Note: the PDK is modified. The flow below ran on ASAP7 with modified .lib files, in which the cells' delays, pin capacitances and power were randomly rescaled. The results are therefore not those of the original ASAP7. The other PDK files (.lef, .gds, wire RC) are unchanged.

$ cat config.mk
export PLATFORM = asap7
export DESIGN_NAME = wb_writer
export DESIGN_NICKNAME = d
export VERILOG_FILES = /design/src/rtl/wb_writer.sv
export SDC_FILE = /design/constraint.sdc
export NUM_CORES = 1
export LEC_CHECK = 0
export BC_NLDM_LIB_FILES = /design/modified/asap7sc7p5t_AO_RVT_FF_nldm_211120.lib /design/modified/asap7sc7p5t_INVBUF_RVT_FF_nldm_220122.lib /design/modified/asap7sc7p5t_OA_RVT_FF_nldm_211120.lib /design/modified/asap7sc7p5t_SIMPLE_RVT_FF_nldm_211120.lib /design/modified/asap7sc7p5t_SEQ_RVT_FF_nldm_220123.lib
export BUFFER_PORTS_ARGS = -buffer_cell BUFx2_ASAP7_75t_R
export CORE_AREA = 1 1 14.7 11.5
export CORNER = BC
export CTS_BUF_LIST = BUFx16f_ASAP7_75t_R
export DETAILED_ROUTE_END_ITERATION = 8
export DIE_AREA = 0 0 15.7 12.5
export PLACE_DENSITY = 0.89
export SYNTH_ARGS = -nofsm -noshare
export SYNTH_HDL_FRONTEND = slang
export SYNTH_SLANG_ARGS = --single-unit
$ cat constraint.sdc
# times in ps, capacitances in fF
create_clock -name sys_clk -period 220 [get_ports sys_clk]
set_clock_uncertainty 15 [all_clocks]
set_input_delay 11 -clock sys_clk [delete_from_list [all_inputs] [get_ports sys_clk]]
set_output_delay 11 -clock sys_clk [all_outputs]
set_load 1 [all_outputs]
$ cat src/rtl/wb_writer.sv
// MEM/WB write-back engine: retires ALU results directly and runs loads through a
// req/ack data-memory read with lane extraction before driving the register-file write port.
module wb_writer #(
  parameter int DMEM_TIMEOUT = 255,
  parameter bit BIG_ENDIAN   = 1'b0
) (
  input  logic        sys_clk,
  input  logic        rst_n,
  input  logic        ex_valid,
  output logic        ex_ready,
  input  logic        ex_reg_write,
  input  logic        ex_mem_to_reg,
  input  logic [2:0]  ex_load_op,
  input  logic [4:0]  ex_reg_dst_id,
  input  logic [31:0] ex_alu_result,
  output logic        dmem_req,
  output logic [31:0] dmem_addr,
  input  logic        dmem_ack,
  input  logic [31:0] dmem_rdata,
  output logic        reg_write_o,
  output logic [4:0]  reg_write_id_o,
  output logic [31:0] reg_write_data_o,
  output logic        wb_stall,
  output logic        misalign_err,
  output logic        timeout_err
);

  localparam logic [2:0] OP_LB  = 3'b000;
  localparam logic [2:0] OP_LH  = 3'b001;
  localparam logic [2:0] OP_LW  = 3'b011;
  localparam logic [2:0] OP_LBU = 3'b100;
  localparam logic [2:0] OP_LHU = 3'b101;

  // The counter value seen on the last REQ cycle before the abort.
  localparam logic [7:0] LAST_COUNT = 8'(DMEM_TIMEOUT - 1);

  typedef enum logic [1:0] {
    IDLE  = 2'd0,
    REQ   = 2'd1,
    WRITE = 2'd2
  } state_t;

  state_t      state_reg;
  logic [7:0]  count_reg;
  logic [2:0]  op_reg;
  logic [1:0]  off_reg;
  logic [4:0]  id_reg;

  logic [7:0]  lane_bytes [4];
  logic [2:0]  in_op;
  logic        in_aligned;
  logic        accept;
  logic        count_done;
  logic [31:0] load_data;

  // Unassigned encodings decode as a full-word load.
  function automatic logic [2:0] norm_op(input logic [2:0] op);
    case (op)
      OP_LB, OP_LH, OP_LBU, OP_LHU: norm_op = op;
      default:                      norm_op = OP_LW;
    endcase
  endfunction

  function automatic logic is_aligned(input logic [2:0] op, input logic [1:0] off);
    case (op)
      OP_LH, OP_LHU: is_aligned = ~off[0];
      OP_LW:         is_aligned = (off == 2'b00);
      default:       is_aligned = 1'b1;
    endcase
  endfunction

  genvar gi;
  generate
    for (gi = 0; gi < 4; gi++) begin : g_lane
      assign lane_bytes[gi] = dmem_rdata[8*gi +: 8];
    end
  endgenerate

  always_comb begin
    logic [1:0]  lane;
    logic [7:0]  b;
    logic [15:0] h;
    lane = BIG_ENDIAN ? ~off_reg : off_reg;
    b    = lane_bytes[lane];
    h    = (off_reg[1] ^ BIG_ENDIAN) ? dmem_rdata[31:16] : dmem_rdata[15:0];
    case (op_reg)
      OP_LB:   load_data = {{24{b[7]}}, b};
      OP_LBU:  load_data = {24'd0, b};
      OP_LH:   load_data = {{16{h[15]}}, h};
      OP_LHU:  load_data = {16'd0, h};
      default: load_data = dmem_rdata;
    endcase
  end

  assign in_op      = norm_op(ex_load_op);
  assign in_aligned = is_aligned(in_op, ex_alu_result[1:0]);
  assign accept     = ex_valid & ex_ready;
  assign count_done = (count_reg == LAST_COUNT);
  assign wb_stall   = ~ex_ready;

  always_ff @(posedge sys_clk) begin
    if (!rst_n) begin
      state_reg        <= IDLE;
      ex_ready         <= 1'b1;
      dmem_req         <= 1'b0;
      dmem_addr        <= '0;
      reg_write_o      <= 1'b0;
      reg_write_id_o   <= '0;
      reg_write_data_o <= '0;
      misalign_err     <= 1'b0;
      timeout_err      <= 1'b0;
      count_reg        <= '0;
      op_reg           <= OP_LW;
      off_reg          <= '0;
      id_reg           <= '0;
    end else begin
      reg_write_o  <= 1'b0;
      misalign_err <= 1'b0;
      timeout_err  <= 1'b0;
      case (state_reg)
        IDLE, WRITE: begin
          state_reg <= IDLE;
          ex_ready  <= 1'b1;
          if (accept) begin
            if (!ex_mem_to_reg) begin
              state_reg <= WRITE;
              // Register 0 is never written; id/data hold their last value when no pulse.
              if (ex_reg_write && (ex_reg_dst_id != 5'd0)) begin
                reg_write_o      <= 1'b1;
                reg_write_id_o   <= ex_reg_dst_id;
                reg_write_data_o <= ex_alu_result;
              end
            end else if (!in_aligned) begin
              misalign_err <= 1'b1;
            end else begin
              state_reg <= REQ;
              ex_ready  <= 1'b0;
              dmem_req  <= 1'b1;
              dmem_addr <= {ex_alu_result[31:2], 2'b00};
              count_reg <= '0;
              op_reg    <= in_op;
              off_reg   <= ex_alu_result[1:0];
              id_reg    <= ex_reg_dst_id;
            end
          end
        end
        REQ: begin
          if (dmem_ack) begin
            state_reg <= WRITE;
            ex_ready  <= 1'b1;
            dmem_req  <= 1'b0;
            if (id_reg != 5'd0) begin
              reg_write_o      <= 1'b1;
              reg_write_id_o   <= id_reg;
              reg_write_data_o <= load_data;
            end
          end else if (count_done) begin
            state_reg   <= IDLE;
            ex_ready    <= 1'b1;
            dmem_req    <= 1'b0;
            timeout_err <= 1'b1;
          end else begin
            count_reg <= count_reg + 8'd1;
          end
        end
        default: begin
          state_reg <= IDLE;
          ex_ready  <= 1'b1;
          dmem_req  <= 1'b0;
        end
      endcase
    end
  end

endmodule

$ cat asap7_excerpts/config.mk
# Excerpt of asap7/config.mk
# The design's config.mk overrides what is set with ?=.
export DONT_USE_CELLS          = *x1p*_ASAP7* *xp*_ASAP7*
export DONT_USE_CELLS          += SDF* ICG*
export PLACE_DENSITY ?= 0.60
export MIN_ROUTING_LAYER       ?= M2
export MIN_CLK_ROUTING_LAYER   ?= M4
export MAX_ROUTING_LAYER       ?= M7
$ cat asap7_excerpts/tech.lef
# Excerpt of asap7/lef/asap7_tech_1x_201209.lef
LAYER M2
  TYPE ROUTING ;
  DIRECTION HORIZONTAL ;
  WIDTH 0.018 ;
  PITCH 0.045 0.036 ;
END M2
LAYER M3
  TYPE ROUTING ;
  DIRECTION VERTICAL ;
  PITCH 0.036 ;
  WIDTH 0.018 ;
END M3
LAYER M4
  TYPE ROUTING ;
  DIRECTION HORIZONTAL ;
  PITCH 0.048 ;
  WIDTH 0.024 ;
END M4
LAYER M5
  TYPE ROUTING ;
  DIRECTION VERTICAL ;
  PITCH 0.048 ;
  WIDTH 0.024 ;
END M5
LAYER M6
  TYPE ROUTING ;
  DIRECTION HORIZONTAL ;
  PITCH 0.064 ;
  WIDTH 0.032 ;
END M6
LAYER M7
  TYPE ROUTING ;
  DIRECTION VERTICAL ;
  PITCH 0.064 ;
  WIDTH 0.032 ;
  TYPE ROUTING ;
  DIRECTION VERTICAL ;
END M7
# Excerpt of asap7/lef/asap7sc7p5t_28_R_1x_220121a.lef
SITE asap7sc7p5t
  CLASS CORE ;
  SIZE 0.054 BY 0.270 ;
END asap7sc7p5t
$ cat asap7_excerpts/setRC.tcl
# Excerpt of asap7/setRC.tcl
# kohm/um and fF/um, for estimates until the routed wires are extracted.
set_layer_rc -layer M2 -resistance 4.62311E-02 -capacitance 1.84542E-01
set_layer_rc -layer M3 -resistance 3.63251E-02 -capacitance 1.53955E-01
set_layer_rc -layer M4 -resistance 2.03083E-02 -capacitance 1.89434E-01
set_layer_rc -layer M5 -resistance 1.93005E-02 -capacitance 1.71593E-01
set_layer_rc -layer M6 -resistance 1.18619E-02 -capacitance 1.76146E-01
set_layer_rc -layer M7 -resistance 1.25311E-02 -capacitance 1.47030E-01
set_wire_rc -signal -resistance 3.23151E-02 -capacitance 1.73323E-01
set_wire_rc -clock -resistance 5.13971E-02 -capacitance 1.44549E-01
$ cat asap7_excerpts/modified/cells.lib
/* modified .lib (not the original values) */
/* An excerpt, not the whole library; the values are the modified ones that the flow read. Cells:
   for some kinds of gate, the type with the most total area after synthesis of run 1. It also
   covers part of the worst setup path after layout of run 1. Some of that path's arcs have their
   delay table, with only the index points near the path's slews and loads. Of an arc's conditions,
   only those that set its delay on the path are kept. Further tables are examples, with their first
   few index points only. All files have the units and conditions of the first. Other cells,
   attributes and tables are omitted. */
/* /design/modified/asap7sc7p5t_AO_RVT_FF_nldm_211120.lib (modified) */
library (asap7sc7p5t_AO_RVT_FF_nldm_211120) {
  delay_model : table_lookup;
  capacitive_load_unit (1,ff);
  leakage_power_unit : "1pW";
  time_unit : "1ps";
  voltage_unit : "1V";
  input_threshold_pct_fall : 50;
  input_threshold_pct_rise : 50;
  nom_voltage : 0.77;
  output_threshold_pct_fall : 50;
  output_threshold_pct_rise : 50;
  slew_lower_threshold_pct_fall : 10;
  slew_lower_threshold_pct_rise : 10;
  slew_upper_threshold_pct_fall : 90;
  slew_upper_threshold_pct_rise : 90;
  lu_table_template (delay_template_7x7_x1) {
    variable_1 : input_net_transition;
    variable_2 : total_output_net_capacitance;
  }
  power_lut_template (power_template_7x7_x1) {
    variable_1 : input_transition_time;
    variable_2 : total_output_net_capacitance;
  }
  cell (AO21x1_ASAP7_75t_R) {
    area : 0.08748;
    leakage_power () {
      value : 63.1516;
    }
    pin (Y) {
      direction : output;
      function : "(A1 * A2) + (B)";
      internal_power () {
        related_pin : "B";
        when : "(!A1 * !A2)";
        rise_power (power_template_7x7_x1) {
          index_1 ("5, 10");
          index_2 ("0.72, 1.44, 2.88");
          values ( \
            "0.0934222, 0.0978173, 0.101629", \
            "0.0889365, 0.092553, 0.096498" \
          );
        }
      }
    }
    pin (A1) {
      direction : input;
      capacitance : 0.892812;
    }
    pin (A2) {
      direction : input;
      capacitance : 0.913209;
    }
    pin (B) {
      direction : input;
      capacitance : 0.913627;
    }
  }
  cell (AO32x1_ASAP7_75t_R) {
    area : 0.11664;
    pin (Y) {
      direction : output;
      function : "(A1 * A2 * A3) + (B1 * B2)";
      timing () {
        related_pin : "A3";
        timing_sense : positive_unate;
        timing_type : combinational;
        when : "(A1 * A2 * B1 * !B2)";
        cell_fall (delay_template_7x7_x1) {
          index_1 ("10, 20");
          index_2 ("5.76, 11.52");
          values ( \
            "28.3549, 38.8346", \
            "30.2145, 40.6796" \
          );
        }
      }
    }
    pin (A1) {
      direction : input;
      capacitance : 0.800544;
    }
    pin (A2) {
      direction : input;
      capacitance : 0.676421;
    }
    pin (A3) {
      direction : input;
      capacitance : 0.745125;
    }
    pin (B1) {
      direction : input;
      capacitance : 0.699709;
    }
    pin (B2) {
      direction : input;
      capacitance : 0.638048;
    }
  }
}
/* /design/modified/asap7sc7p5t_INVBUF_RVT_FF_nldm_220122.lib (modified) */
library (asap7sc7p5t_INVBUF_RVT_FF_nldm_211120) {
  lu_table_template (delay_template_7x7_x1) {
    variable_1 : input_net_transition;
    variable_2 : total_output_net_capacitance;
  }
  cell (BUFx2_ASAP7_75t_R) {
    area : 0.0729;
    leakage_power () {
      value : 68.7131;
    }
    pin (Y) {
      direction : output;
      function : "A";
      timing () {
        related_pin : "A";
        timing_sense : positive_unate;
        timing_type : combinational;
        cell_rise (delay_template_7x7_x1) {
          index_1 ("5, 10");
          index_2 ("1.44, 2.88");
          values ( \
            "12.063, 14.2371", \
            "13.5125, 15.681" \
          );
        }
      }
    }
    pin (A) {
      direction : input;
      capacitance : 0.663598;
    }
  }
  cell (INVx1_ASAP7_75t_R) {
    area : 0.04374;
    leakage_power () {
      value : 44.0319;
    }
    pin (Y) {
      direction : output;
      function : "!A";
      timing () {
        related_pin : "A";
        timing_sense : negative_unate;
        timing_type : combinational;
        cell_rise (delay_template_7x7_x1) {
          index_1 ("5, 10");
          index_2 ("0.72, 1.44, 2.88");
          values ( \
            "3.86104, 5.32916, 8.20395", \
            "4.9598, 6.57931, 9.44115" \
          );
        }
      }
    }
    pin (A) {
      direction : input;
      capacitance : 0.793111;
    }
  }
}
/* /design/modified/asap7sc7p5t_OA_RVT_FF_nldm_211120.lib (modified) */
library (asap7sc7p5t_OA_RVT_FF_nldm_211120) {
  lu_table_template (delay_template_7x7_x1) {
    variable_1 : input_net_transition;
    variable_2 : total_output_net_capacitance;
  }
  power_lut_template (power_template_7x7_x1) {
    variable_1 : input_transition_time;
    variable_2 : total_output_net_capacitance;
  }
  cell (OA211x2_ASAP7_75t_R) {
    area : 0.11664;
    leakage_power () {
      value : 112.067;
    }
    pin (Y) {
      direction : output;
      function : "(A1 * B * C) + (A2 * B * C)";
      timing () {
        related_pin : "B";
        timing_sense : positive_unate;
        timing_type : combinational;
        when : "(A1 * A2 * C)";
        cell_fall (delay_template_7x7_x1) {
          index_1 ("5, 10");
          index_2 ("1.44, 2.88");
          values ( \
            "16.3654, 18.2079", \
            "17.3789, 19.2193" \
          );
        }
      }
      internal_power () {
        related_pin : "C";
        when : "(!A1 * A2 * B)";
        rise_power (power_template_7x7_x1) {
          index_1 ("5, 10, 20");
          index_2 ("1.44, 2.88");
          values ( \
            "0.246708, 0.253158", \
            "0.244421, 0.250652", \
            "0.241581, 0.246845" \
          );
        }
      }
    }
    pin (A1) {
      direction : input;
      capacitance : 0.692692;
    }
    pin (A2) {
      direction : input;
      capacitance : 0.730136;
    }
    pin (B) {
      direction : input;
      capacitance : 0.559382;
    }
    pin (C) {
      direction : input;
      capacitance : 0.572494;
    }
  }
}
/* /design/modified/asap7sc7p5t_SIMPLE_RVT_FF_nldm_211120.lib (modified) */
library (asap7sc7p5t_SIMPLE_RVT_FF_nldm_250407) {
  lu_table_template (delay_template_7x7) {
    variable_1 : input_net_transition;
    variable_2 : total_output_net_capacitance;
  }
  cell (AND3x1_ASAP7_75t_R) {
    area : 0.08748;
    cell_leakage_power : 87.0511;
    leakage_power () {
      value : 87.0511;
    }
    pin (Y) {
      direction : output;
      function : "(A * B * C)";
      timing () {
        related_pin : "A";
        timing_sense : positive_unate;
        timing_type : combinational;
        cell_rise (delay_template_7x7) {
          index_1 ("5, 10");
          index_2 ("0.72, 1.44, 2.88");
          values ( \
            "12.8275, 14.9123, 18.4722", \
            "13.8502, 15.9234, 19.4778" \
          );
        }
      }
    }
    pin (A) {
      direction : input;
      capacitance : 0.672922;
    }
    pin (B) {
      direction : input;
      capacitance : 0.63082;
    }
    pin (C) {
      direction : input;
      capacitance : 0.66478;
    }
  }
  cell (NAND2x1_ASAP7_75t_R) {
    area : 0.08748;
    cell_leakage_power : 81.0553;
    leakage_power () {
      value : 81.0553;
    }
    pin (Y) {
      direction : output;
      function : "(!A) + (!B)";
      timing () {
        related_pin : "A";
        timing_sense : negative_unate;
        timing_type : combinational;
        cell_rise (delay_template_7x7) {
          index_1 ("5, 10");
          index_2 ("0.72, 1.44");
          values ( \
            "5.11826, 6.43975", \
            "6.20003, 7.52941" \
          );
        }
      }
    }
    pin (A) {
      direction : input;
      capacitance : 1.33794;
    }
    pin (B) {
      direction : input;
      capacitance : 1.33988;
    }
  }
  cell (NOR2x1_ASAP7_75t_R) {
    area : 0.08748;
    cell_leakage_power : 74.3141;
    leakage_power () {
      value : 74.3141;
    }
    pin (Y) {
      direction : output;
      function : "(!A * !B)";
      timing () {
        related_pin : "A";
        timing_sense : negative_unate;
        timing_type : combinational;
        cell_rise (delay_template_7x7) {
          index_1 ("5, 10");
          index_2 ("0.72, 1.44, 2.88");
          values ( \
            "4.94239, 6.31843, 9.00979", \
            "5.83015, 7.25011, 9.95494" \
          );
        }
      }
    }
    pin (A) {
      direction : input;
      capacitance : 1.30733;
    }
    pin (B) {
      direction : input;
      capacitance : 1.32503;
    }
  }
  cell (OR3x1_ASAP7_75t_R) {
    area : 0.08748;
    cell_leakage_power : 93.9206;
    leakage_power () {
      value : 93.9206;
    }
    pin (Y) {
      direction : output;
      function : "(A) + (B) + (C)";
    }
    pin (A) {
      direction : input;
      capacitance : 0.889025;
    }
    pin (B) {
      direction : input;
      capacitance : 0.833934;
    }
    pin (C) {
      direction : input;
      capacitance : 0.878924;
    }
  }
  cell (OR5x2_ASAP7_75t_R) {
    area : 0.13122;
    pin (Y) {
      direction : output;
      function : "(A) + (B) + (C) + (D) + (E)";
      timing () {
        related_pin : "E";
        timing_sense : positive_unate;
        timing_type : combinational;
        cell_fall (delay_template_7x7) {
          index_1 ("20, 40");
          index_2 ("1.44, 2.88");
          values ( \
            "50.5145, 54.9191", \
            "53.531, 57.9256" \
          );
        }
      }
    }
    pin (A) {
      direction : input;
      capacitance : 0.771478;
    }
    pin (B) {
      direction : input;
      capacitance : 0.710658;
    }
    pin (C) {
      direction : input;
      capacitance : 0.707953;
    }
    pin (D) {
      direction : input;
      capacitance : 0.707785;
    }
    pin (E) {
      direction : input;
      capacitance : 0.764868;
    }
  }
  cell (TIELOx1_ASAP7_75t_R) {
    area : 0.04374;
    cell_leakage_power : 1.65689;
    leakage_power () {
      value : 1.65689;
    }
    pin (L) {
      direction : output;
      function : "0";
    }
  }
}
/* /design/modified/asap7sc7p5t_SEQ_RVT_FF_nldm_220123.lib (modified) */
library (asap7sc7p5t_SEQ_RVT_FF_nldm_220123) {
  lu_table_template (delay_template_7x7) {
    variable_1 : input_net_transition;
    variable_2 : total_output_net_capacitance;
  }
  power_lut_template (passive_power_template_7x1) {
    variable_1 : input_transition_time;
  }
  cell (DFFHQNx1_ASAP7_75t_R) {
    area : 0.2916;
    leakage_power () {
      value : 131.107;
    }
    pin (QN) {
      direction : output;
      function : "IQN";
      timing () {
        related_pin : "CLK";
        timing_sense : non_unate;
        timing_type : rising_edge;
        cell_fall (delay_template_7x7) {
          index_1 ("10, 20, 40");
          index_2 ("1.44, 2.88, 5.76");
          values ( \
            "26.8683, 31.0284, 37.4069", \
            "28.8238, 32.9795, 39.3601", \
            "31.6471, 35.8019, 42.1823" \
          );
        }
      }
    }
    pin (CLK) {
      direction : input;
      capacitance : 0.715154;
      internal_power () {
        when : "(!D * !QN)";
        fall_power (passive_power_template_7x1) {
          index_1 ("5, 10");
          values ( \
            "0.59125, 0.586477" \
          );
        }
      }
    }
    pin (D) {
      direction : input;
      capacitance : 0.851249;
    }
    ff (IQN,IQNN) {
      clocked_on : "CLK";
      next_state : "!D";
    }
  }
}
# results with the modified .lib
== Word level (Yosys, flattened, before mapping) ==
Cells that the tools add are included.
Storage, ports and cells
  bits in registers: 92
  input port bits: 78
  output and inout port bits: 75
  word-level logic and storage cells: 110
Cells by class
  $add $sub $neg: 1
  order comparisons: 1
  eq/ne operators: 22
  mux-type cells: 50
  bitwise logic cells: 6
  reductions and logical operators: 17
Operators with widths (count)
  2-to-1 mux 32 bit: 5
  case mux 32 bit (4 select lines): 1
  case mux 32 bit (2 select lines): 1
  2-to-1 mux 8 bit: 7
  2-to-1 mux 5 bit: 5
  != test 2 bit (second input constant): 9
  2-to-1 mux 1 bit: 17
  binary-select mux 8 bit (select 2 bit): 1
  2-to-1 mux 16 bit: 1
  case mux 8 bit (2 select lines): 1
  == test 3 bit (second input constant): 5
  AND reduction 4 bit: 3
  AND reduction 6 bit: 2
  case mux 5 bit (2 select lines): 1
  nonzero test 5 bit: 2
  == test 3 x 1 -> 1 bit (second input constant): 3
  adder 8 x 1 -> 8 bit (second input constant): 1
  == test 8 bit (second input constant): 1
  2-to-1 mux 2 bit: 4
  case mux 1 bit (2 select lines): 4
  logical NOT 3 bit: 2
  logical NOT 2 bit: 2
  inverter 1 bit: 4
  case mux 2 bit (2 select lines): 1
  13 further kinds: 14

== Logic depth before layout (Yosys ltp) ==
Gate-level depths: netlist of run 1.
  word-level depth: 10
  mapped depth: 8
  mapped depth without buffers: 5

== Least setup slack after synthesis of run 1 ==
No wires, ideal clock.
  path kind: register to register
  start point: reg count_reg[1]
  end point: reg count_reg[4]
  data arrival time: 190.3 ps
  slack: 9.6 ps
  stages on the path, launching flop included: 7
  cell sequence: DFFHQNx1 > OR4x1 > OR5x2 > AO32x1 > BUFx6f > AO21x1 > OA211x2
Between the ends
  cells in the longest elaborated chain, start to end: 4
  elaborated cells between the ends (all ways): 7
  those cells by class: add/sub: 1; eq/ne: 2; mux: 3; reduce/logical: 1
RTL lines
  start, declared: RTL line 44  | logic [7:0] count_reg;
  start signal, assigned: RTL line 163  | count_reg <= count_reg + 8'd1;
  adder 8 x 1 -> 8 bit: RTL line 163
  2-to-1 mux 8 bit: RTL line 157  | end else if (count_done) begin
  2-to-1 mux 8 bit: RTL line 148  | if (dmem_ack) begin
  case mux 8 bit (2 select lines): RTL line 120  | case (state_reg)
Several ways; a longest one is shown, not always the timed one. The select of a mux whose other input is x is not followed.
A chain may end at the register's enable or synchronous reset.

== Worst setup path in the final report of run 1 ==
Same ends and word-level chain as after synthesis.

== Use of the excerpt's cells after synthesis of run 1 ==
Instances and area
  DFFHQNx1: count 92, area 26.827 µm²
  OA211x2: count 68, area 7.932 µm²
  AO21x1: count 59, area 5.161 µm²
  OR3x1: count 49, area 4.287 µm²
  AND3x1: count 48, area 4.199 µm²
  BUFx2: count 57, area 4.155 µm²
  INVx1: count 92, area 4.024 µm²
  NAND2x1: count 18, area 1.575 µm²
  AO32x1: count 12, area 1.400 µm²
  NOR2x1: count 4, area 0.350 µm²
  OR5x2: count 1, area 0.131 µm²
  TIELOx1: count 1, area 0.044 µm²
  other types (14): count 135, area 14.478 µm²
  total: count 636, area 74.562 µm²

== Cell delays on the worst setup path of the routed design of run 1 ==
With extracted wires. A load is pins plus wire; the timer also models wire resistance, so a delay can differ from the table's value at that load.
Launch
  path kind: register to register
  launch clock arrival: 38.5 ps
Arc by arc
  DFFHQNx1: arc CLK -> QN, transitions rise -> fall, wire delay to the input 0.0 ps, input transition 10.0 ps, fanout 3, load 3.27 fF, arc delay 31.8 ps, output arrival 70.3 ps
  OR4x1: arc A -> Y, transitions fall -> fall, wire delay to the input 0.2 ps, input transition 19.6 ps, fanout 2, load 2.54 fF, arc delay 38.9 ps, output arrival 109.4 ps
  OR5x2: arc E -> Y, transitions fall -> fall, wire delay to the input 0.3 ps, input transition 24.2 ps, fanout 2, load 1.67 fF, arc delay 51.8 ps, output arrival 161.5 ps
  AO32x1: arc A3 -> Y, transitions fall -> fall, wire delay to the input 0.2 ps, input transition 17.6 ps, fanout 8, load 9.16 fF, arc delay 34.8 ps, output arrival 196.4 ps
  AO21x1: arc A1 -> Y, transitions fall -> fall, wire delay to the input 2.2 ps, input transition 41.5 ps, fanout 1, load 0.81 fF, arc delay 18.0 ps, output arrival 216.6 ps
  OA211x2: arc B -> Y, transitions fall -> fall, wire delay to the input 0.1 ps, input transition 6.5 ps, fanout 1, load 1.11 fF, arc delay 16.2 ps, output arrival 232.9 ps
At the end point
  data arrival time: 233.0 ps
  required time: 241.2 ps
  slack: 8.2 ps

# results with the modified .lib
==> results of run 1 <==
==> metrics by stage <==
step	hold WS (ps)	cells	power, mW	setup WS [ps]	utilization, %
4_1_cts	0.161	931	1.80	9.37	68.7
6_report	0.353	931	1.81	8.17	68.7
3_5_place_dp	14.5	828	0.921	10.5	61.2
5_1_grt	0.533	931	1.84	5.87	68.7
3_3_place_gp	14.4	828	0.916	14.3	61.2
2_1_floorplan	2.50	637	0.819	9.56	-
==> final cells by class <==
type	count	share of cell area [%]
multi-input combinational	393	40.9
sequential	92	27.9
timing repair buffer	260	20.4
inverter	92	4.18
clock buffer	11	3.66
tap	76	2.30
clock inverter	5	0.651
tie	2	0.0908
==> power groups by stage <==
stage | clock network, mW | registers (mW) | logic (mW)
4_1_cts | 0.854 | 0.570 | 0.377
5_1_grt | 0.874 | 0.570 | 0.394
6_report | 0.855 | 0.569 | 0.382
2_1_floorplan | 0 | 0.581 | 0.237
3_3_place_gp | 0 | 0.583 | 0.333
3_5_place_dp | 0 | 0.584 | 0.337
==> final timing paths <==
path                                  endpoint  depth (start not counted)
max                  count_reg[4]$_SDFFE_PN0P_                          5
min          reg_write_data_o[13]$_SDFFE_PN0P_                          4
max reg2reg          count_reg[4]$_SDFFE_PN0P_                          5
min reg2reg   reg_write_data_o[9]$_SDFFE_PN0P_                          2
==> critical path, cell delays in order, from the launching register on <==
cell and delay [ps]:
DFFHQNx1 32, OR4x1 39, OR5x2 52, AO32x1 35
AO21x1 18, OA211x2 16
==> metal layers <==
layer	track usage [%]	routed length, um
M7	0	0
M6	0	0
M5	3.83	109
M4	4.72	328
M3	25.7	983
M2	28.0	655
==> synthesized netlist by cell type (3+ instances only) <==
cell type / count / area (um^2)
DFFHQNx1: 92 / 26.8
INVx1: 92 / 4.02
OA211x2: 68 / 7.93
AO21x1: 59 / 5.16
BUFx2: 57 / 4.16
OA21x2: 57 / 5.82
OR3x1: 49 / 4.29
AND3x1: 48 / 4.20
AND2x2: 30 / 2.62
AND4x1: 22 / 2.25
NAND2x1: 18 / 1.57
AO32x1: 12 / 1.40
AO222x2: 7 / 1.22
OR4x1: 5 / 0.510
NOR2x1: 4 / 0.350
AOI22x1: 3 / 0.437
==> placed cells by master, fill, tap and decap left out <==
cell,n
INVx3,2
BUFx2,237
BUFx3,17
NOR2x1,4
AND5x1,1
INVx6,1
OA211x2,68
OR4x1,5
NAND2x1,18
AO31x2,2
AO221x1,1
OA21x2,57
BUFx16f,11
AO222x2,7
INVx1,93
AO21x1,59
AND4x1,22
DFFHQNx1,92
OA22x2,1
OR3x1,49
AND3x1,48
AOI22x1,3
TIELOx1,2
OR5x1,2
AO32x1,12
AO22x1,1
AND2x2,30
OR5x2,1
BUFx6f,6
OAI21x1,2
CKINVDCx5p33,1
==> cells by family after synthesis <==
kind of cell    after synthesis  synth area share [%]
compound gates              213                  31.0
simple gates                180                  21.8
buf+inv                     150                  11.2
flops                        92                  36.0
other cells                   1                0.0587
==> results by group, run 1 <==
Status
  • Run status: completed

Power and ir drop
  • Worst ir drop on vdd: 9.64 mV
  • Switching share of power: 31.0%
  • Clk pwr share: 47.3%
  • Pleak: 63.8 nW
  • Comb pwr share: 21.2%
  • Sw power: 0.561 mW
  • Sequential Power Share: 31.5%
  • Pwr Density: 18800 mW/mm^2
  • Int Power: 1.25 mW

Logic synthesis
  • Register area share after synthesis: 36.0%
  • Ys async rst share: 0%
  • Syn Area/Cell: 0.117 um^2
  • Mapped cell area: 74.6 um^2
  • Main flop type after synthesis: DFFHQNx1
  • Mapped Cells: 636
  • Distinct cell type count after synthesis: 26
  • Syn. warnings: 1
  • FF+latch count, synth: 92

Global route
  • First-pass GRT wire length: 3.21 mm
  • Vias in the first global route: 6604
  • All-layer global routing usage: 12.8%
  • GRT overflow: 0
  • Largest net degree at the start of global routing: 47

Clocking
  • CTS hold repair buffers: 87
  • CTS buffer count: 9
  • TritonCTS clock tree: built
  • Worst skew pair latency: 40 ps
  • CTS sink count: 92
  • Clock Pin Slew Worst Setup and Hold Paths: 14 ps
  • Root Buffer: BUFx16f
  • Post-CTS Setup Bufs: 0
  • Bufs on Longest Clock Path: 2
  • H-tree levels: 3
  • Post-CTS Resized: 0

Route
  • Post-detailed-route DRC marker count: 0
  • DRT Wirelength: 2.08 mm
  • Via density: 7.78
  • Routed len/inst: 2.23 um
  • Routed Antenna Nets: 0
  • First-pass detailed-route iteration total: 4
  • Iteration-0 DRC Markers: 218
  • Vias: 7239

Layout
  • N_diodes: 0
  • Register area: 26.8 um^2
  • Nets: 928
  • Area of the multi-input gates: 39.4 um^2
  • Filler cells: 649
  • Max reg flops: 32
  • Design Area, Final: 96.3 um^2
  • Share of post-route cells with drive strength above 1: 51.6%
  • Area Growth Syn to Fin: 29.2%

Placed design
  • RePlAce Congestion: 0.593
  • Post-DP HPWL: 1.48 mm
  • Placed inst area: 85.8 um^2
  • I/O Buffers: 150

STA
  • Rel. slew slack: 74.0%
  • Final setup viols: 0
  • Max-slew violations: 0
  • Setup TNS: 0 ps
  • Unrepaired setup endpoints after global routing: false
  • FMAX: 4720 MHz
  • Final hold violations: 0
  • Tmin final: 212 ps
  • Final period util: 96.3%
  • Slew @ Worst Pin: 83.3 ps

Critical path
  • Crit path launch: count_reg[1]$_SDFFE_PN0P_
  • Crit path DAT: 233 ps
  • Setup crit end kind: flop
  • Crit Path Class: flop to flop
  • Reg2reg setup slack: 8 ps
  • Critical register-to-register path startpoint: count_reg[1]$_SDFFE_PN0P_
  • CP Launch Type: flop
  • Peak fanout along the critical path: 8
  • Worst Path Required: 241 ps

Die
  • Die Height: 12.5 um
  • I/O pin cnt: 153
  • Die width: 15.7 um
  • Die area: 196 um^2
  • Initial Utilization: 53.2%
  • Std cell rows: 38
  • Core Area: 140 um^2

Hold path
  • Worst hold path type: input pin to flop
  • Hold Startpoint: dmem_rdata[13]

Job
  • Number of max-cap violations: 0
(Power assumes the default switching activity.)
==> run 2: changes to the inputs <==
==> constraint.sdc (replaced) <==
# times in ps, capacitances in fF
create_clock -name sys_clk -period 220 [get_ports sys_clk]
set_clock_uncertainty 15 [all_clocks]
set_input_delay 22 -clock sys_clk [delete_from_list [all_inputs] [get_ports sys_clk]]
set_output_delay 22 -clock sys_clk [all_outputs]
set_load 1 [all_outputs]
# results with the modified .lib
==> run 2 against run 1 <==
- hold slack improved by 2.5 ps
- final area shrank 5.1%
- non-clock buffer count is 57 lower
- combinational power fell by 7.3%
- utilization shrank 3.5 points
- clock power is 12% lower
==> results by group, run 2 (synthesized netlist as in run 1, its figures left out) <==
Placed design
  • RePlAce Congestion: 0.594
  • I/O Buffers: 150
  • Placed inst area: 85.6 um^2
  • Post-DP HPWL: 1.46 mm

Hold path
  • Worst hold path type: input pin to flop

Critical path
  • Crit Path Class: flop to flop
  • Worst Path Required: 240 ps
  • Setup crit end kind: flop
  • Worst path max stage delay: 52 ps
  • Slowest CP cell: OR5x2
  • Peak fanout along the critical path: 8
  • Crit path DAT: 230 ps
  • CP cell instances: OR4x1 > OR5x2 > AO32x1 > AO21x1 > OA211x2
  • CP Launch Type: flop

Power and ir drop
  • Worst ir drop on vdd: 7.38 mV
  • Pwr Density: 18300 mW/mm^2
  • Pleak: 61.0 nW

Die
  • Die area: 196 um^2
  • I/O pin cnt: 153
  • Die width: 15.7 um
  • Die Height: 12.5 um
  • Std cell rows: 38
  • Initial Utilization: 53.2%
  • Core Area: 140 um^2

Global route
  • First-pass GRT wire length: 3.01 mm
  • Largest net degree at the start of global routing: 50
  • All-layer global routing usage: 12.1%
  • GRT overflow: 0
  • Vias in the first global route: 6190

STA
  • Tmin final: 209 ps
  • Rel. slew slack: 74.5%
  • Unrepaired setup endpoints after global routing: false
  • Slew @ Worst Pin: 81.5 ps
  • Final setup viols: 0
  • Final period util: 95.2%
  • Final hold violations: 0
  • Max-slew violations: 0
  • Setup TNS: 0 ps
  • FMAX: 4770 MHz

Layout
  • Area Growth Syn to Fin: 22.5%
  • Max reg flops: 32
  • N_diodes: 0
  • Design Area, Final: 91.4 um^2
  • Most frequent cells in the layout: BUFx2 (182), INVx1 (93), DFFHQNx1 (92)
  • Commonest non-fill, non-tap cell in the layout: BUFx2
  • Share of post-route cells with drive strength above 1: 48.1%
  • Nets: 871

Route
  • Vias: 6806
  • Routed Antenna Nets: 0
  • First-pass detailed-route iteration total: 4
  • Iteration-0 DRC Markers: 197
  • Post-detailed-route DRC marker count: 0
  • Via density: 7.79
  • DRT Wirelength: 1.97 mm
  • Routed len/inst: 2.25 um

Clocking
  • Post-CTS Setup Bufs: 0
  • Bufs on Longest Clock Path: 2
  • H-tree levels: 3
  • CTS buffer count: 9
  • Root Buffer: BUFx16f
  • Post-CTS Resized: 0
  • TritonCTS clock tree: built
  • Clock Pin Slew Worst Setup and Hold Paths: 10 ps
  • Worst skew pair latency: 38 ps
  • CTS sink count: 92

Job
  • Number of max-cap violations: 0

Status
  • Run status: completed
## run 2: cell types whose count changed in the layout (fill, tap and decap cells not counted), sizes merged
cell | previous run | this run
BUF | 271 | 212
CKINVDC | 1 | 0
INV | 96 | 99
## run 2: through the flow
step                      utilization (%)  setup slack, ps  power (mW)  hold WS, ps  std cells
after floorplan                         -             9.56       0.819         13.5        637
after global placement               61.1             14.4       0.915         19.9        826
after detailed placement             61.1             10.4       0.920         19.6        826
after CTS                            65.2             10.0        1.67         1.43        874
after global routing                 65.2             6.19        1.71         1.66        874
final                                65.2             10.5        1.67         2.83        874
## run 2: routing by layer
metal | wire (um) | global-route usage (%) | share of wire [%]
M7 | 0 | 0 | 0
M6 | 0 | 0 | 0
M5 | 126 | 4.50 | 6.4
M4 | 298 | 4.96 | 15
M3 | 895 | 23.2 | 46
M2 | 644 | 26.4 | 33
## run 2: area by class of cell
class	count	area, um^2
tie cells	2	0.0875
well taps	76	2.22
fillers	669	48.8
flip-flops and latches	92	26.8
inverters	92	4.02
repair buffers	203	15.5
multi-input cells	393	39.4
clock buffers	9	2.89
clock inverters	7	0.496
## run 2: worst max-delay path, delay by kind of cell, from the launching register on
family	cells	cell delay (ps)
AND/OR/NAND/NOR	2	90
flip-flops	1	32
AO/OA/AOI/OAI	3	68
## run 2: worst paths after layout
check	from	to	slack, ps	cells after the start
worst min-delay path	ex_alu_result[2]	dmem_addr[2]$_SDFFE_PN0P_	3	3
worst min register to register	reg_write_data_o[11]$_SDFFE_PN0P_	reg_write_data_o[11]$_SDFFE_PN0P_	20	2
worst max-delay path	count_reg[1]$_SDFFE_PN0P_	count_reg[4]$_SDFFE_PN0P_	11	5
worst max register to register	count_reg[1]$_SDFFE_PN0P_	count_reg[4]$_SDFFE_PN0P_	11	5
## run 2: what timing repair did
item / CTS / global route
endpoints found under the setup margin: 0 / 0
endpoints found under the hold margin: 30 / 0
hold buffers: 32 / 0
## run 2: power breakdown
group	leakage, nW	switching, mW	internal (mW)	total, mW
Combinational	45.3	0.188	0.166	0.354
Clock	2.76	0.330	0.420	0.750
Sequential	13.0	0.0174	0.552	0.570
Total	61.0	0.536	1.14	1.67
==> run 3: changes to the inputs <==
--- a/config.mk
+++ b/config.mk
@@ -7,12 +7,12 @@
 export LEC_CHECK = 0
 export BC_NLDM_LIB_FILES = /design/modified/asap7sc7p5t_AO_RVT_FF_nldm_211120.lib /design/modified/asap7sc7p5t_INVBUF_RVT_FF_nldm_220122.lib /design/modified/asap7sc7p5t_OA_RVT_FF_nldm_211120.lib /design/modified/asap7sc7p5t_SIMPLE_RVT_FF_nldm_211120.lib /design/modified/asap7sc7p5t_SEQ_RVT_FF_nldm_220123.lib
 export BUFFER_PORTS_ARGS = -buffer_cell BUFx2_ASAP7_75t_R
-export CORE_AREA = 1 1 14.7 11.5
+export CORE_AREA = 1 1 14.2 13.1
 export CORNER = BC
 export CTS_BUF_LIST = BUFx16f_ASAP7_75t_R
 export DETAILED_ROUTE_END_ITERATION = 8
-export DIE_AREA = 0 0 15.7 12.5
-export PLACE_DENSITY = 0.89
+export DIE_AREA = 0 0 15.2 14.1
+export PLACE_DENSITY = 0.85
 export SYNTH_ARGS = -nofsm -noshare
 export SYNTH_HDL_FRONTEND = slang
 export SYNTH_SLANG_ARGS = --single-unit
==> constraint.sdc (replaced) <==
# times in ps, capacitances in fF
create_clock -name sys_clk -period 176 [get_ports sys_clk]
set_clock_uncertainty 15 [all_clocks]
set_input_delay 17.6 -clock sys_clk [delete_from_list [all_inputs] [get_ports sys_clk]]
set_output_delay 17.6 -clock sys_clk [all_outputs]
set_load 1 [all_outputs]
# results with the modified .lib
==> run 3 against run 2 <==
- the flow now finishes with violations (setup timing)
- non-clock buffer count is 58 higher
- register-to-register slack worse by 25 ps
- sequential power is 24% higher
- clock power is 47% higher
- via count is 1.9% higher
- first-iteration DRC count is 28% higher
- sequential cell count stayed put
- final cell count is 7.8% higher
- total power is 37% higher
- largest cell class unchanged
==> results by group, run 3 (synthesized netlist as in run 1, its figures left out) <==
Status
  • Run status: finished with violations
  • Failing checks: setup timing

Power and ir drop
  • Pleak: 67.4 nW
  • Total power: 2.30 mW
  • Worst ir drop on vdd: 7.89 mV
  • Pwr Density: 23400 mW/mm^2

Global route
  • All-layer global routing usage: 11.3%
  • GRT overflow: 0
  • Largest net degree at the start of global routing: 28
  • Vias in the first global route: 6288
  • First-pass GRT wire length: 3.06 mm

Hold path
  • Worst Hold Depth: 3
  • Worst hold path type: input pin to flop
  • Hold endpoint: dmem_addr[22]$_SDFFE_PN0P_
  • Hold Startpoint: ex_alu_result[22]

Layout
  • Most frequent cells in the layout: BUFx2 (193), DFFHQNx1 (91), INVx1 (90)
  • Share of post-route cells with drive strength above 1: 52.6%
  • Design Area, Final: 98.2 um^2
  • Nets: 929
  • Filler cells: 772
  • Final core utilization: 63.0%
  • Commonest non-fill, non-tap cell in the layout: BUFx2
  • N_diodes: 0
  • Max reg flops: 32
  • Area Growth Syn to Fin: 31.7%

STA
  • Rel. slew slack: 84.0%
  • Setup TNS: -109 ps
  • Final setup margin: -14.2 ps
  • Unrepaired setup endpoints after global routing: true
  • Max-slew violations: 0
  • FMAX: 5260 MHz
  • Slew @ Worst Pin: 51.4 ps
  • WHS: 1.48 ps
  • Tmin final: 190 ps
  • Final period util: 108%
  • Final hold violations: 0
  • Final setup viols: 30

Placed design
  • Post-DP HPWL: 1.53 mm
  • RePlAce Congestion: 0.587
  • I/O Buffers: 150
  • Placed inst area: 90.4 um^2

Clocking
  • Worst skew pair latency: 39 ps
  • TritonCTS clock tree: built
  • Bufs on Longest Clock Path: 2
  • Clock Pin Slew Worst Setup and Hold Paths: 13 ps
  • CTS sink count: 92
  • H-tree levels: 3
  • Root Buffer: BUFx16f
  • CTS buffer count: 9

Route
  • Routed len/inst: 2.16 um
  • Via density: 7.36
  • First-pass detailed-route iteration total: 4
  • Vias: 6933
  • Iteration-0 DRC Markers: 253
  • Post-detailed-route DRC marker count: 0
  • Routed Antenna Nets: 0
  • DRT Wirelength: 2.04 mm

Critical path
  • Crit path DAT: 211 ps
  • Reg2Reg Depth: 5
  • Setup crit end kind: flop
  • CP Launch Type: flop
  • Peak fanout along the critical path: 8
  • Reg2reg setup slack: -14 ps
  • Reg2reg end: count_reg[4]$_SDFFE_PN0P_
  • Worst Path Required: 197 ps
  • Crit Path Class: flop to flop
  • Critical register-to-register path startpoint: count_reg[4]$_SDFFE_PN0P_

Die
  • Initial Utilization: 47.8%
  • Std cell rows: 44
  • Die width: 15.2 um
  • Die Height: 14.1 um
  • I/O pin cnt: 153
  • Core Area: 156 um^2
  • Die area: 214 um^2

Job
  • Number of max-cap violations: 0
run 3: cell types whose count changed in the layout (fill, tap and decap cells not counted), moves of 2 or more:
cell,delta
AND2x2,-2
AND2x4,+2
AO32x1,-2
AO32x2,+2
BUFx16f,+3
BUFx2,+11
BUFx3,+34
BUFx6f,+12
INVx1,-3
INVx5,-2
run 3: cell type report:
cell class / count / area [um^2] / area share (%)
Multi-Input combinational cell: 393 / 39.6 / 40.3
Sequential cell: 92 / 26.8 / 27.3
Timing Repair Buffer: 261 / 21.1 / 21.5
Inverter: 92 / 4.05 / 4.13
Clock buffer: 12 / 3.85 / 3.92
Tap cell: 88 / 2.57 / 2.61
Clock inverter: 2 / 0.175 / 0.178
Tie cell: 2 / 0.0875 / 0.0891
run 3: metrics by stage:
stage / worst slack, ps / instances
floorplan: -25.8 / 637
global placement: -18.4 / 881
detailed placement: -20.8 / 881
CTS: -14.1 / 939
global route: -17.7 / 942
finish: -14.2 / 942
run 3: routing by layer:
layer  GRT usage, %  vias to the layer above  routed length, um
M1                -                     2684                  -
M2             25.5                     3543                680
M3             21.7                      590                949
M4             3.72                      116                291
M5             4.41                        0                118
M6                0                        0                  0
M7                0                        -                  0
run 3: critical path, cell delays in order (launching register included):
cell	delay, ps
DFFHQNx1	28
OR4x1	38
OR5x2	44
AO32x2	32
AO21x1	14
OA211x2	16
run 3: report_power, final:
part,switching [mW],internal (mW)
logic,0.248,0.242
registers,0.0184,0.690
clock network,0.413,0.684
run 3: repair_timing:
action                     4_1_cts  5_1_grt
hold endpoints to repair        43        1
gates resized for setup          4        9
hold buffers                    42        1
setup endpoints to repair       24       50
gates cloned                     1        2
setup buffers                    1        0
pin swaps                        4        7
run 3: worst max-delay path by stage:
stage	startpoint	to	slack, ps	cells past startpoint
6_report	count_reg[4]$_SDFFE_PN0P_	count_reg[4]$_SDFFE_PN0P_	-14	5
5_1_grt	count_reg[4]$_SDFFE_PN0P_	count_reg[4]$_SDFFE_PN0P_	-18	5
4_1_cts	count_reg[2]$_SDFFE_PN0P_	count_reg[4]$_SDFFE_PN0P_	-14	5
3_5_place_dp	count_reg[4]$_SDFFE_PN0P_	count_reg[4]$_SDFFE_PN0P_	-21	5
3_3_place_gp	count_reg[4]$_SDFFE_PN0P_	count_reg[3]$_SDFFE_PN0P_	-18	5
2_1_floorplan	count_reg[1]$_SDFFE_PN0P_	count_reg[4]$_SDFFE_PN0P_	-26	6
